### src/rtl/htif_pkg.sv
`default_nettype none
// +----------------------------------------------------------------------+
// | htif_pkg                                                             |
// | Shared definitions for both ends of the 4-bit HTIF link: command     |
// | codes, the ACK byte, packet lengths in nibbles and length helpers.    |
// | Revision: 1.0                                                        |
// +----------------------------------------------------------------------+
package htif_pkg;

  typedef enum logic [2:0] {
    CMD_RDMEM = 3'd0,
    CMD_WRMEM = 3'd1,
    CMD_RDCR  = 3'd2,
    CMD_WRCR  = 3'd3,
    CMD_START = 3'd4,
    CMD_STOP  = 3'd5
  } htif_cmd_e;

  localparam logic [7:0] CMD_ACK = 8'h06;

  // Largest packets in each direction, in nibbles.
  localparam int unsigned TX_NIBS = 42;
  localparam int unsigned RX_NIBS = 34;

  localparam logic [5:0] TX_LEN_RDMEM = 6'd10;
  localparam logic [5:0] TX_LEN_WRMEM = 6'd42;
  localparam logic [5:0] TX_LEN_RDCR  = 6'd10;
  localparam logic [5:0] TX_LEN_WRCR  = 6'd18;
  localparam logic [5:0] TX_LEN_START = 6'd10;
  localparam logic [5:0] TX_LEN_STOP  = 6'd2;

  localparam logic [5:0] RX_LEN_RDMEM = 6'd34;
  localparam logic [5:0] RX_LEN_RDCR  = 6'd10;
  localparam logic [5:0] RX_LEN_ACK   = 6'd2;

  function automatic logic cmd_valid(input logic [2:0] cmd);
    return (cmd <= 3'd5);
  endfunction

  function automatic logic [5:0] tx_len(input logic [2:0] cmd);
    case (cmd)
      CMD_RDMEM: return TX_LEN_RDMEM;
      CMD_WRMEM: return TX_LEN_WRMEM;
      CMD_RDCR:  return TX_LEN_RDCR;
      CMD_WRCR:  return TX_LEN_WRCR;
      CMD_START: return TX_LEN_START;
      default:   return TX_LEN_STOP;
    endcase
  endfunction

  function automatic logic [5:0] rx_len(input logic [2:0] cmd);
    case (cmd)
      CMD_RDMEM: return RX_LEN_RDMEM;
      CMD_RDCR:  return RX_LEN_RDCR;
      default:   return RX_LEN_ACK;
    endcase
  endfunction

endpackage
`default_nettype wire

### src/rtl/htif_link_timeout.sv
`default_nettype none
// +----------------------------------------------------------------------+
// | htif_link_timeout                                                    |
// | Saturating idle-cycle counter. Counts every cycle unless cleared and  |
// | flags expiry once it reaches TIMEOUT_CYCLES; it never wraps.          |
// | Ports: clk, rst, clr_i (clear, dominant), expired_o.                  |
// | Revision: 1.0                                                        |
// +----------------------------------------------------------------------+
module htif_link_timeout #(
  parameter int unsigned TIMEOUT_CYCLES = 4096,
  parameter int unsigned TO_BITS        = 13
) (
  input  logic clk,
  input  logic rst,
  input  logic clr_i,
  output logic expired_o
);

  localparam logic [TO_BITS-1:0] C_LIMIT = TO_BITS'(TIMEOUT_CYCLES);
  localparam logic [TO_BITS-1:0] C_ONE   = TO_BITS'(1);

  logic [TO_BITS-1:0] cnt_q;

  assign expired_o = (cnt_q == C_LIMIT);

  always_ff @(posedge clk) begin
    if (rst || clr_i) begin
      cnt_q <= '0;
    end else if (!expired_o) begin
      cnt_q <= cnt_q + C_ONE;
    end
  end

endmodule
`default_nettype wire

### src/rtl/htif_host_initiator.sv
`default_nettype none
// +----------------------------------------------------------------------+
// | htif_host_initiator                                                  |
// | Host end of the 4-bit HTIF link. Serialises one command into a nibble |
// | packet (LSB nibble first), collects the response packet, checks the   |
// | ACK byte and returns read data.                                       |
// | Ports: req_* command handshake, resp_* completion handshake,          |
// |        link_out_* to chip in_*, link_in_* from chip out_*, busy.      |
// | Revision: 1.0                                                        |
// +----------------------------------------------------------------------+
module htif_host_initiator
  import htif_pkg::*;
#(
  parameter int unsigned TIMEOUT_CYCLES = 4096,
  parameter int unsigned TO_BITS        = 13
) (
  input  logic         clk,
  input  logic         rst,
  input  logic         req_val,
  output logic         req_rdy,
  input  logic [2:0]   req_cmd,
  input  logic [31:0]  req_addr,
  input  logic [127:0] req_data,
  output logic         resp_val,
  input  logic         resp_rdy,
  output logic [127:0] resp_data,
  output logic         resp_err,
  output logic         link_out_val,
  input  logic         link_out_rdy,
  output logic [3:0]   link_out_bits,
  input  logic         link_in_val,
  output logic         link_in_rdy,
  input  logic [3:0]   link_in_bits,
  output logic         busy
);

  localparam logic [2:0] S_IDLE = 3'd0;
  localparam logic [2:0] S_SEND = 3'd1;
  localparam logic [2:0] S_WAIT = 3'd2;
  localparam logic [2:0] S_RECV = 3'd3;
  localparam logic [2:0] S_DONE = 3'd4;

  logic [2:0]             state_q, state_d;
  logic [5:0]             cnt_q, cnt_d;
  logic [2:0]             cmd_q, cmd_d;
  logic                   err_q, err_d;
  logic [TX_NIBS*4-1:0]   tx_q, tx_d;
  logic [RX_NIBS*4-1:0]   rx_q, rx_d;

  logic                   w_rx_phase;
  logic                   w_sent;
  logic                   w_to_clr;
  logic                   w_to_expired;

  assign w_rx_phase = (state_q == S_WAIT) || (state_q == S_RECV);
  // Only the first nibble waits for the chip; after that the packet must
  // stream without gaps, so later nibbles go out every cycle.
  assign w_sent     = (state_q == S_SEND) && ((cnt_q != 6'd0) || link_out_rdy);
  // Idle time is only measured while a response is expected; any received
  // nibble restarts the window.
  assign w_to_clr   = !w_rx_phase || link_in_val;

  htif_link_timeout #(
    .TIMEOUT_CYCLES (TIMEOUT_CYCLES),
    .TO_BITS        (TO_BITS)
  ) u_timeout (
    .clk       (clk),
    .rst       (rst),
    .clr_i     (w_to_clr),
    .expired_o (w_to_expired)
  );

  always_comb begin
    state_d = state_q;
    cnt_d   = cnt_q;
    cmd_d   = cmd_q;
    err_d   = err_q;
    tx_d    = tx_q;
    rx_d    = rx_q;
    case (state_q)
      S_IDLE: begin
        if (req_val) begin
          tx_d  = {req_data, req_addr, 5'b0, req_cmd};
          rx_d  = '0;
          cmd_d = req_cmd;
          cnt_d = 6'd0;
          if (cmd_valid(req_cmd)) begin
            err_d   = 1'b0;
            state_d = S_SEND;
          end else begin
            err_d   = 1'b1;
            state_d = S_DONE;
          end
        end
      end
      S_SEND: begin
        if (w_sent) begin
          if (cnt_q == tx_len(cmd_q) - 6'd1) begin
            cnt_d   = 6'd0;
            state_d = S_WAIT;
          end else begin
            cnt_d = cnt_q + 6'd1;
          end
        end
      end
      S_WAIT, S_RECV: begin
        if (link_in_val) begin
          rx_d[{cnt_q, 2'b00} +: 4] = link_in_bits;
          cnt_d   = cnt_q + 6'd1;
          state_d = (cnt_q + 6'd1 == rx_len(cmd_q)) ? S_DONE : S_RECV;
        end else if (w_to_expired) begin
          err_d   = 1'b1;
          state_d = S_DONE;
        end
      end
      S_DONE: begin
        if (resp_rdy) begin
          state_d = S_IDLE;
        end
      end
      default: state_d = S_IDLE;
    endcase
  end

  always_ff @(posedge clk) begin
    if (rst) begin
      state_q <= S_IDLE;
      cnt_q   <= 6'd0;
      cmd_q   <= 3'd0;
      err_q   <= 1'b0;
      tx_q    <= '0;
      rx_q    <= '0;
    end else begin
      state_q <= state_d;
      cnt_q   <= cnt_d;
      cmd_q   <= cmd_d;
      err_q   <= err_d;
      tx_q    <= tx_d;
      rx_q    <= rx_d;
    end
  end

  // All outputs decode registered state only.
  assign req_rdy       = (state_q == S_IDLE);
  assign busy          = (state_q != S_IDLE);
  assign link_out_val  = (state_q == S_SEND);
  assign link_out_bits = (state_q == S_SEND) ? tx_q[{cnt_q, 2'b00} +: 4] : 4'h0;
  assign link_in_rdy   = w_rx_phase;
  assign resp_val      = (state_q == S_DONE);
  assign resp_err      = (state_q == S_DONE) && (err_q || (rx_q[7:0] != CMD_ACK));

  always_comb begin
    resp_data = '0;
    if (state_q == S_DONE) begin
      if (cmd_q == CMD_RDMEM) begin
        resp_data = rx_q[RX_NIBS*4-1:8];
      end else if (cmd_q == CMD_RDCR) begin
        resp_data = {96'd0, rx_q[39:8]};
      end
    end
  end

endmodule
`default_nettype wire

### config.mk
export PLATFORM = asap7
export DESIGN_NAME = htif_host_initiator
export DESIGN_NICKNAME = d
export VERILOG_FILES = /design/src/rtl/htif_pkg.sv /design/src/rtl/htif_link_timeout.sv /design/src/rtl/htif_host_initiator.sv
export SDC_FILE = /design/constraint.sdc
export NUM_CORES = 1
export LEC_CHECK = 0
export ABC_CLOCK_PERIOD_IN_PS = 540
export BUFFER_PORTS_ARGS = -buffer_cell BUFx2_ASAP7_75t_R
export CORE_MARGIN = 1.2
export CORE_UTILIZATION = 40
export CORNER = WC
export DETAILED_ROUTE_END_ITERATION = 10
export SLEW_MARGIN = 20
export SYNTH_ARGS = -nofsm -noshare
export SYNTH_HDL_FRONTEND = slang
export SYNTH_SLANG_ARGS = --single-unit
### constraint.sdc
# times in ps, capacitances in fF
create_clock -name clk -period 540 [get_ports clk]
set_clock_uncertainty 10 [all_clocks]
set_input_delay 108 -clock clk [delete_from_list [all_inputs] [get_ports clk]]
set_output_delay 108 -clock clk [all_outputs]
set_load 0.5 [all_outputs]
==> out/qor.txt, run 1 <==
status = finished, violations left
violations in the final reports = setup timing
GRT overflow = 0
Worst slew margin = 36.6%
synthesized area = 249 um2
r2r setup slk = 4 ps
Crit Path Max Fanout = 27
Post-Syn Instances = 1996
GR Util M3 = 21.0%
Initial Utilization = 40.7%
initial drt markers = 380
WS Path Type = flip-flop to output port
commonest non-fill, non-tap cell in the layout = DFFHQNx1
clock latency at the later pin of the worst-skew pair = 131 ps
syn_nets = 2169
CP startpoint kind = flip-flop
Final setup viols = 133
Tmin final = 717 ps
FF-to-FF Start = cnt_q[0]$_SDFFE_PP0P_
DIE WIDTH = 27.4 um
CTS sink count = 322
Nets = 2320
max-slew violations = 0
Clock Tree Buf Depth = 3
first-pass GRT wire length = 9.80 mm
IO Port Bufs = 310
grt peak-use layer = M2
area grow syn2layout = 16.6%
worst min path class = input pin to flip-flop
Crit. End Element = output port
WL M3 = 3.28 mm
total CTS buffers = 20
# rows = 91
cell count of the worst reg-to-reg path = 10
largest net degree at the start of global routing = 79
vias in the first global route = 16600
die height = 27.4 um
Hold Path Cell Cnt = 2
Die ar. = 748 um2
final cycle utilization of the critical path = 133%
first-pass iteration count of the detailed router = 4
Core Box Area = 612 um2
endpoints failing hold = 0
reg2reg end = rx_q[51]$_SDFFE_PP0P_
Antenna diodes = 0
Power Density = 7970 nW/um2
Placer Congestion = 0.588
DRC = 0
WHS = 14.6 ps
CP Data Required Time = 422 ps
clk slew on worst S/H paths = 26 ps
CTS tree = built
Detailed Route WL = 6.88 mm
post-synthesis sequential area ratio = 37.7%
Cell variety after synth = 38
ANT nets after route = 0
number of synthesized register bits = 322
RSZ-0062 raised after global routing = true
max incr delay on CP = 116 ps
Synth area leader = DFFHQNx1
Fmax = 1400 MHz
H-tree levels = 1
Cell Chain, Critical Path = BUFx10 > OA211x2 > AO21x1 > AO22x1 > OR5x1 > AO32x1 > BUFx2
M2 Use GR = 24.1%
I/O pin total = 311
WL M4 = 688 um
M2 Routed Length = 2.67 mm
HPWL after detailed placement = 5.00 mm
Max-Cap Viols = 0
Power, Total = 2.32 mW
top-area cell type share of the netlist area = 37.7%
Leakage = 4120 nW
GRT Resource Usage Total = 10.4%
Critical-path top delay cell = DFFHQNx3
Clock Tree Root = BUFx8
DR WL/cell = 2.94 um
mean number of vias per cell = 7.95
VDD IR max = 3.86 mV
YS warnings = 1
worst slew pin tran = 203 ps
arrival time at the worst endpoint = 599 ps
fin worst setup slack = -177 ps
largest cells by area after synthesis = DFFHQNx1 38%, OA211x2 11%, BUFx2 9.5%
most frequent cells in the layout = 318 x DFFHQNx1, 265 x BUFx2, 228 x OA211x2, 198 x NAND2x1, 148 x BUFx3
vias = 18600
grt M4 use = 3.21%
hold_sp = req_data[65]
Avg Cell Area, Syn = 0.125 um2
share of cells above drive strength 1 = 50.2%
hold path endpoint = tx_q[105]$_SDFFE_PP0P_
## worst max-delay path by stage
stage / start / endpoint / cells after the start
floorplan: cnt_q[1]$_SDFFE_PP0P_ / link_out_bits[2] / 8
global placement: cnt_q[1]$_SDFFE_PP0P_ / link_out_bits[0] / 8
detailed placement: cnt_q[1]$_SDFFE_PP0P_ / link_out_bits[3] / 9
CTS: cnt_q[1]$_SDFFE_PP0P_ / link_out_bits[0] / 8
global route: cnt_q[1]$_SDFFE_PP0P_ / link_out_bits[0] / 7
finish: cnt_q[1]$_SDFFE_PP0P_ / link_out_bits[0] / 7
## cell families (layout without fill, tap and decap cells)
| group | after synthesis | count (layout) | synth area share (%) |
|---|---|---|---|
| and+or+nand+nor | 640 | 641 | 23.0 |
| AOI/OAI and AO/OA | 563 | 563 | 26.2 |
| buffers and inverters | 461 | 622 | 12.5 |
| DFF | 322 | 322 | 37.7 |
| xor gates and xnor gates | 9 | 9 | 0.585 |
| adders and majority gates | 1 | 1 | 0.0527 |
## worst max-delay path: cells and delay by family (launching register included)
family | cells | cell delay (ps)
AO/OA/AOI/OAI | 4 | 181
flip-flops | 1 | 116
buffers and inverters | 2 | 90
AND/OR/NAND/NOR | 1 | 75
## flip-flops by register name, indices dropped and copies added (netlist names)
register and cells:
tx_q 161, rx_q 136, u_timeout.cnt_q 13, cnt_q 6, state_q 3, cmd_q 2
err_q 1
## cell type report
class / instances / area (um2)
multi-input combinational: 1214 / 132
tap: 182 / 5.31
clock buffer: 26 / 7.48
fill: 3037 / 321
sequential: 322 / 94.0
timing repair buffer: 481 / 45.6
inverter: 108 / 4.91
clock inverter: 7 / 0.846
## power breakdown
part           switching (mW)  total (mW)  internal, mW
Sequential             0.0635       0.803         0.738
Clock                   0.202       0.438         0.235
Combinational           0.566        1.08         0.507
## routing by layer
metal | vias up | part of all wire (%)
M7 | - | 0
M6 | 0 | 0
M5 | 4 | 3.5
M4 | 181 | 10
M3 | 1145 | 48
M2 | 10300 | 39
M1 | 6999 | -
## per-stage QoR
| stage | setup WS (ps) | TNS (ps) | area (um2) | instances | util [%] |
|---|---|---|---|---|---|
| finish | -177 | -8551 | 290 | 2340 | 47.5 |
| floorplan | -14.0 | -52.2 | 250 | 1996 | - |
| detailed placement | -31.3 | -355 | 262 | 2256 | 42.9 |
| CTS | -176 | -7498 | 283 | 2321 | 46.2 |
| global route | -189 | -10885 | 290 | 2340 | 47.5 |
| global placement | -31.5 | -164 | 262 | 2256 | 42.9 |
## Yosys cell counts
master	number
INVx1	102
OR3x1	43
OA31x2	1
AO31x2	1
BUFx6f	1
AND3x1	37
XNOR2x2	7
NAND2x1	202
AND2x2	104
OA22x2	3
NAND3x2	1
NAND2x2	3
MAJx2	1
AOI211x1	1
BUFx2	326
NAND3x1	2
OAI21x1	12
OAI22x1	107
XOR2x2	1
AND4x1	23
AO21x1	115
DFFHQNx1	322
BUFx5	1
OR2x2	21
AO22x1	1
NOR2x1	178
OR4x1	14
BUFx3	25
OR5x1	10
INVx2	6
XNOR2x1	1
AO221x1	2
AND4x2	1
OA21x2	50
OA211x2	228
AOI21x1	12
AO32x1	30
AND5x1	1
## repair_timing
action,4_1_cts,5_1_grt
pin swaps,7,4
gates resized for setup,265,119
setup buffers,18,21
cloned,14,6
hold buffers,0,0
endpoints found under the hold margin,0,0
endpoints found under the setup margin,170,181
Power figures use the tool's default switching activity.
==> run 2, diff against run 1 <==
--- a/config.mk
+++ b/config.mk
@@ -7,10 +7,11 @@
 export LEC_CHECK = 0
 export ABC_CLOCK_PERIOD_IN_PS = 540
 export BUFFER_PORTS_ARGS = -buffer_cell BUFx2_ASAP7_75t_R
-export CORE_MARGIN = 1.2
+export CORE_MARGIN = 1.5
 export CORE_UTILIZATION = 40
 export CORNER = WC
 export DETAILED_ROUTE_END_ITERATION = 10
+export SKIP_LAST_GASP = 1
 export SLEW_MARGIN = 20
 export SYNTH_ARGS = -nofsm -noshare
 export SYNTH_HDL_FRONTEND = slang
==> out/qor.txt, run 2 (same netlist as run 1, synthesis figures left out) <==
RSZ-0062 raised after global routing = true
Crit Path Max Fanout = 14 (-48%)
total CTS buffers = 20 (unchanged)
Clock Tree Buf Depth = 3 (unchanged)
Final setup viols = 228 (+71%)
GRT Resource Usage Total = 10.1% (-0.30 points)
Largest register FFs = 161 (unchanged)
crit path from = cnt_q[1]$_SDFFE_PP0P_
internal power = 1.49 mW (+0.41%)
top flop regs = tx_q x161, rx_q x136, u_timeout.cnt_q x13
sw power = 0.811 mW (-2.4%)
FF-to-FF Start = cnt_q[1]$_SDFFE_PP0P_
final std cells w/o fill = 2325 (-0.64%)
Leakage = 4060 nW (-1.4%)
Cell Chain, Critical Path = BUFx6f > BUFx3 > NAND2x1 > OA211x2 > AO21x1 > AO21x1 > AO21x1 > AO32x1 > BUFx2
initial drt markers = 425 (+12%)
fin worst setup slack = -175 ps (+1.91 ps)
most frequent cells in the layout = 319 x DFFHQNx1, 260 x BUFx2, 228 x OA211x2, 201 x NAND2x1, 148 x BUFx3
DRC = 0 (unchanged)
Antenna diodes = 0 (unchanged)
VDD IR max = 3.06 mV (-21%)
die height = 28.0 um (+2.2%)
hold_sp = req_data[109]
fin util = 47.1% (-0.39 points)
CTS sink count = 322 (unchanged)
worst slew pin tran = 194 ps (-8.85 ps)
IO Port Bufs = 310 (unchanged)
post-route cell area = 288 um2 (-0.83%)
violations in the final reports = setup timing
Top reg by flops = tx_q
area grow syn2layout = 15.6%
Hold Path Cell Cnt = 2 (unchanged)
r2r setup slk = -40 ps (-44 ps)
switching share of total power = 35.3% (-0.65 points)
Clock Tree Root = BUFx8
Filler Cell Count = 2986 (-1.7%)
Nets = 2302 (-0.78%)
Worst slew margin = 39.4% (+2.8 points)
cell count of the worst reg-to-reg path = 9 (-1)
# hold bufs at CTS = 0 (unchanged)
vias = 18500 (-0.59%)
# rows = 91 (unchanged)
Tmin final = 715 ps (-1.91 ps)
I/O pin total = 311 (unchanged)
DR WL/cell = 2.95 um (+0.35%)
Post-Place Cells = 2253 (-0.13%)
Power Density = 7990 nW/um2 (+0.22%)
Core Box Area = 612 um2 (unchanged)
Fmax = 1400 MHz (+0.27%)
commonest non-fill, non-tap cell in the layout = DFFHQNx1
Initial Utilization = 40.7% (unchanged)
Max-Cap Viols = 0 (unchanged)
Power, Total = 2.30 mW (-0.61%)
endpoints failing hold = 0 (unchanged)
CP startpoint kind = flip-flop
CP dominant cell by count = AO21x1
HPWL after detailed placement = 5.09 mm (+1.8%)
arrival time at the worst endpoint = 597 ps (-2 ps)
CTS tree = built
clk slew on worst S/H paths = 23 ps (-3 ps)
max incr delay on CP = 107 ps (-9 ps)
Detailed Route WL = 6.86 mm (-0.29%)
Critical-path top delay cell = DFFHQNx3
GRT overflow = 0 (unchanged)
worst min path class = input pin to flip-flop
WP buf/inv = 3 (+1)
Gate power share = 44.5% (-1.9 points)
H-tree levels = 1 (unchanged)
Clock Power Share = 20.6% (+1.7 points)
first-pass GRT wire length = 10.1 mm (+3.2%)
final cycle utilization of the critical path = 132% (-0.35 points)
share of cells above drive strength 1 = 49.7% (-0.44 points)
reg2reg end = rx_q[15]$_SDFFE_PP0P_
mean number of vias per cell = 7.95 (about the same)
Crit. End Element = output port
Die ar. = 781 um2 (+4.4%)
Flop pwr share = 34.8% (about the same)
WS Path Type = flip-flop to output port
vias in the first global route = 16600 (+0.084%)
ANT nets after route = 0 (unchanged)
CP Data Required Time = 422 ps (about the same)
clock latency at the later pin of the worst-skew pair = 130 ps (about the same)
CP delay by family, top = compound AO/OA/AOI/OAI gates
DIE WIDTH = 28.0 um (+2.2%)
largest net degree at the start of global routing = 73 (-7.6%)
max-slew violations = 0 (unchanged)
Placer Congestion = 0.588 (+0.15%)
DP Area = 262 um2 (about the same)
status = finished, violations left
hold path endpoint = tx_q[149]$_SDFFE_PP0P_
first-pass iteration count of the detailed router = 4 (unchanged)
[run 2: how the worst max path moves through the flow]
| stage | endpoint | slack [ps] | cells after the start |
|---|---|---|---|
| floorplan | link_out_bits[2] | -14 | 8 |
| global placement | link_out_bits[0] | -35 | 9 |
| detailed placement | link_out_bits[0] | -37 | 7 |
| CTS | link_out_bits[0] | -176 | 7 |
| global route | link_out_bits[0] | -190 | 9 |
| finish | link_out_bits[2] | -175 | 9 |
[run 2: through the flow]
step / setup TNS (ps) / hold WS, ps / setup WS [ps]
3_3_place_gp: -604 / 66.4 / -35.0
5_1_grt: -12642 / 7.64 / -190
4_1_cts: -9428 / 12.0 / -176
2_1_floorplan: -52.2 / 63.5 / -14.0
3_5_place_dp: -868 / 68.0 / -37.1
6_report: -8778 / 17.0 / -175
[run 2: worst reg2reg max path, delay by kind of cell, from the launching register on]
family / cells / stage delay, ps
flip-flops: 1 / 107
AO/OA/AOI/OAI: 1 / 28
XOR/XNOR: 1 / 52
AND/OR/NAND/NOR: 4 / 209
buffers and inverters: 3 / 150
[run 2: final cells by class]
cell class / instances / area, um2 / share of cell area (%)
multi-input cells: 1214 / 132 / 45.8
flip-flops and latches: 322 / 94.0 / 32.6
repair buffers: 463 / 42.6 / 14.8
clock buffers: 34 / 9.05 / 3.14
well taps: 182 / 5.31 / 1.84
inverters: 108 / 4.88 / 1.70
clock inverters: 2 / 0.146 / 0.0506
[run 2: power groups by stage]
stage	clock network, mW	registers, mW	logic [mW]
2_1_floorplan	0	0.810	0.871
4_1_cts	0.478	0.803	1.03
3_5_place_dp	0	0.823	0.911
6_report	0.474	0.802	1.02
3_3_place_gp	0	0.824	0.905
5_1_grt	0.493	0.807	1.07
[run 2: timing repair]
action | CTS | global route
pin swaps | 7 | 2
gates cloned | 16 | 0
setup buffers | 27 | 3
endpoints found under the setup margin | 202 | 230
resized for setup | 311 | 38
[run 2: per-layer routing]
metal / up-vias / global-route usage (%) / wire, um
M1: 6966 / - / -
M2: 10200 / 23.7 / 2700
M3: 1133 / 19.8 / 3190
M4: 203 / 3.47 / 698
M5: 0 / 2.40 / 271
M6: 0 / 0 / 0
M7: - / 0 / 0
==> run 3, diff against run 2 <==
--- a/config.mk
+++ b/config.mk
@@ -5,6 +5,7 @@
 export SDC_FILE = /design/constraint.sdc
 export NUM_CORES = 1
 export LEC_CHECK = 0
+export ABC_AREA = 1
 export ABC_CLOCK_PERIOD_IN_PS = 540
 export BUFFER_PORTS_ARGS = -buffer_cell BUFx2_ASAP7_75t_R
 export CORE_MARGIN = 1.5
==> out/qor.txt, run 3 <==
status = finished, violations left
violations in the final reports = setup timing
YS warnings = 1 (unchanged)
post-synthesis sequential area ratio = 35.6% (-2.1 points)
commonest non-fill, non-tap cell in the layout = DFFHQNx1
Post-synth top cells = 322 x DFFHQNx1, 253 x NAND2x1, 239 x INVx1
IO Port Bufs = 310 (unchanged)
top flop regs = tx_q x161, rx_q x136, u_timeout.cnt_q x13
ANT nets after route = 0 (unchanged)
hold_sp = req_data[17]
Crit. End Element = output port
worst min path class = input pin to flip-flop
reg2reg end = rx_q[95]$_SDFFE_PP0P_
CTS sink count = 322 (unchanged)
first-pass GRT wire length = 10.5 mm (+3.5%)
cell count of the worst reg-to-reg path = 11 (+2)
GRT Resource Usage Total = 9.99% (-0.13 points)
CP Data Required Time = 422 ps (about the same)
M2 Use GR = 23.5% (-0.18 points)
Top reg by flops = tx_q
Clock Tree Buf Depth = 3 (unchanged)
most frequent cells in the layout = 322 x DFFHQNx1, 248 x NAND2x1, 235 x INVx1, 234 x BUFx2, 222 x OA21x2
largest family of logic cells by synthesized area = compound AO/OA/AOI/OAI gates
XOR/XNOR Fraction of Synth Area = 0.365% (-0.22 points)
final cycle utilization of the critical path = 122% (-11 points)
Largest register FFs = 161 (unchanged)
Tmin final = 657 ps (-58.1 ps)
Post-synth ARST share = 0% (unchanged)
top_reg_cell synth = DFFHQNx1
vias = 19600 (+5.8%)
Cell variety after synth = 34 (-11%)
GRT overflow = 0 (unchanged)
die height = 28.7 um (+2.6%)
most frequent cell after synthesis = DFFHQNx1
Simple-Gate Fraction of Synth Area = 23.0% (-0.081 points)
number of synthesized register bits = 322 (unchanged)
Max-Cap Viols = 0 (unchanged)
DR WL/cell = 2.65 um (-10%)
initial drt markers = 417 (-1.9%)
Die ar. = 822 um2 (+5.2%)
clock latency at the later pin of the worst-skew pair = 129 ps (about the same)
DRC = 0 (unchanged)
DP Area = 285 um2 (+8.6%)
Worst slew margin = 24.8% (-15 points)
CP startpoint kind = flip-flop
Synth area leader = DFFHQNx1
Power Density = 7750 nW/um2 (-3.0%)
fin util = 48.4% (+1.4 points)
total CTS buffers = 20 (unchanged)
CTS tree = built
Core Box Area = 651 um2 (+6.4%)
Leakage = 4400 nW (+8.2%)
I/O pin total = 311 (unchanged)
DIE WIDTH = 28.7 um (+2.6%)
max-slew violations = 0 (unchanged)
Clock Tree Root = BUFx8
mean number of vias per cell = 7.29 (-8.3%)
first-pass iteration count of the detailed router = 4 (unchanged)
RSZ-0062 raised after global routing = true
Post-Syn Instances = 2167 (+8.6%)
worst slew pin tran = 241 ps (+46.6 ps)
endpoints failing hold = 0 (unchanged)
Final setup viols = 144 (-37%)
Nets = 2606 (+13%)
GR Util M3 = 19.9% (+0.17 points)
Adder-Cell Fraction of Synth Area = 0.0498% (-0.0029 points)
clk slew on worst S/H paths = 26 ps (+3 ps)
Compound-Gate Fraction of Synth Area = 30.2% (+4.1 points)
share of cells above drive strength 1 = 42.5% (-7.2 points)
largest cells by area after synthesis = DFFHQNx1 36%, OA21x2 8.6%, NAND2x1 8.4%
arrival time at the worst endpoint = 539 ps (-58 ps)
largest net degree at the start of global routing = 60 (-18%)
syn_nets = 2340 (+7.9%)
Initial Utilization = 40.5% (-0.24 points)
FF-to-FF Start = cnt_q[1]$_SDFFE_PP0P_
grt peak-use layer = M2
VDD IR max = 3.57 mV (+17%)
r2r setup slk = -29 ps (+11 ps)
crit path from = cnt_q[1]$_SDFFE_PP0P_
H-tree levels = 1 (unchanged)
HPWL after detailed placement = 5.32 mm (+4.6%)
Detailed Route WL = 7.10 mm (+3.5%)
Placer Congestion = 0.580 (-1.5%)
Fmax = 1520 MHz (+8.8%)
top-area cell type share of the netlist area = 35.6% (-2.1 points)
area grow syn2layout = 19.7%
WS Path Type = flip-flop to output port
Antenna diodes = 0 (unchanged)
vias in the first global route = 17900 (+7.4%)
post-route cell area = 315 um2 (+9.5%)
fin worst setup slack = -117 ps (+58.1 ps)
# rows = 94 (+3.3%)
grt M4 use = 2.63% (-0.85 points)
Avg Cell Area, Syn = 0.122 um2 (-2.5%)
synthesized area = 264 um2 (+5.8%)
Crit Path Max Fanout = 8 (-6)
end of the critical path = link_out_bits[1]
==> run 3: cell types whose count changed after synthesis, sizes merged, moves of 39 or more <==
cell,change
AOI21,+156
OA211,-145
NAND2,+58
OA21,+172
OAI21,+100
BUF,-131
AOI22,+39
AND3,+45
INV,+142
OAI22,-72
AO21,-81
==> run 3: stage by stage <==
| step | setup WS (ps) | std cells | setup TNS [ps] | total power [mW] | hold slack, ps |
|---|---|---|---|---|---|
| CTS | -118 | 2675 | -8164 | 2.41 | 10.9 |
| floorplan | 1.11 | 2167 | 0 | 1.69 | 68.8 |
| finish | -117 | 2681 | -7024 | 2.44 | 15.2 |
| global placement | 2.37 | 2577 | 0 | 1.80 | 72.6 |
| global route | -139 | 2681 | -9818 | 2.52 | 6.48 |
| detailed placement | -0.398 | 2577 | -0.398 | 1.81 | 74.0 |
==> run 3: how the worst min path moves through the flow <==
stage | to | slack [ps] | cells past startpoint
6_report | tx_q[57]$_SDFFE_PP0P_ | 15 | 2
3_5_place_dp | u_timeout.cnt_q[11]$_SDFFE_PP0N_ | 74 | 1
2_1_floorplan | u_timeout.cnt_q[11]$_SDFFE_PP0N_ | 69 | 1
5_1_grt | tx_q[61]$_SDFFE_PP0P_ | 6 | 2
4_1_cts | tx_q[126]$_SDFFE_PP0P_ | 11 | 2
3_3_place_gp | u_timeout.cnt_q[11]$_SDFFE_PP0N_ | 73 | 1
==> run 3: where the power goes <==
group / switching (mW) / internal, mW
Combinational: 0.720 / 0.472
Sequential: 0.0607 / 0.729
Clock: 0.200 / 0.259
Total: 0.981 / 1.46
==> run 3: per-layer routing <==
metal,share of wire (%),vias up,routed length (um)
M7,0,-,0
M6,0,0,0
M5,4.1,0,290
M4,8.3,205,589
M3,48,1004,3410
M2,40,10800,2810
M1,-,7568,-
==> run 3: layout make-up <==
class                           instances  area [um2]
Fill cell                            3345         336
Multi-Input combinational cell       1376         149
Sequential cell                       322        93.9
Timing Repair Buffer                  463        45.3
Inverter                              250        11.4
Clock buffer                           30        8.35
Tap cell                              236        6.88
Clock inverter                          4       0.321
==> run 3: repair_timing <==
item | in CTS | in global routing
gates resized for setup | 302 | 119
hold buffers | 1 | 0
pin swaps | 10 | 10
hold endpoints to repair | 7 | 0
setup buffers | 38 | 15
cloned | 25 | 3
endpoints found under the setup margin | 148 | 224
==> run 3: logic make-up after synthesis <==
family	Yosys count
compound gates	698
xor+xnor	6
fa+ha+maj	1
buf+inv	472
flops	322
simple gates	668
==> run 3: critical path, cell delays in order, from the launching register on <==
cell and delay, ps:
DFFHQNx1 99, BUFx6f 47, NAND2x2 33, BUFx6f 41, BUFx6f 33, OAI22x1 19
OAI21x1 26, AOI21x1 21, NOR2x1 28, AOI21x1 23, BUFx3 37
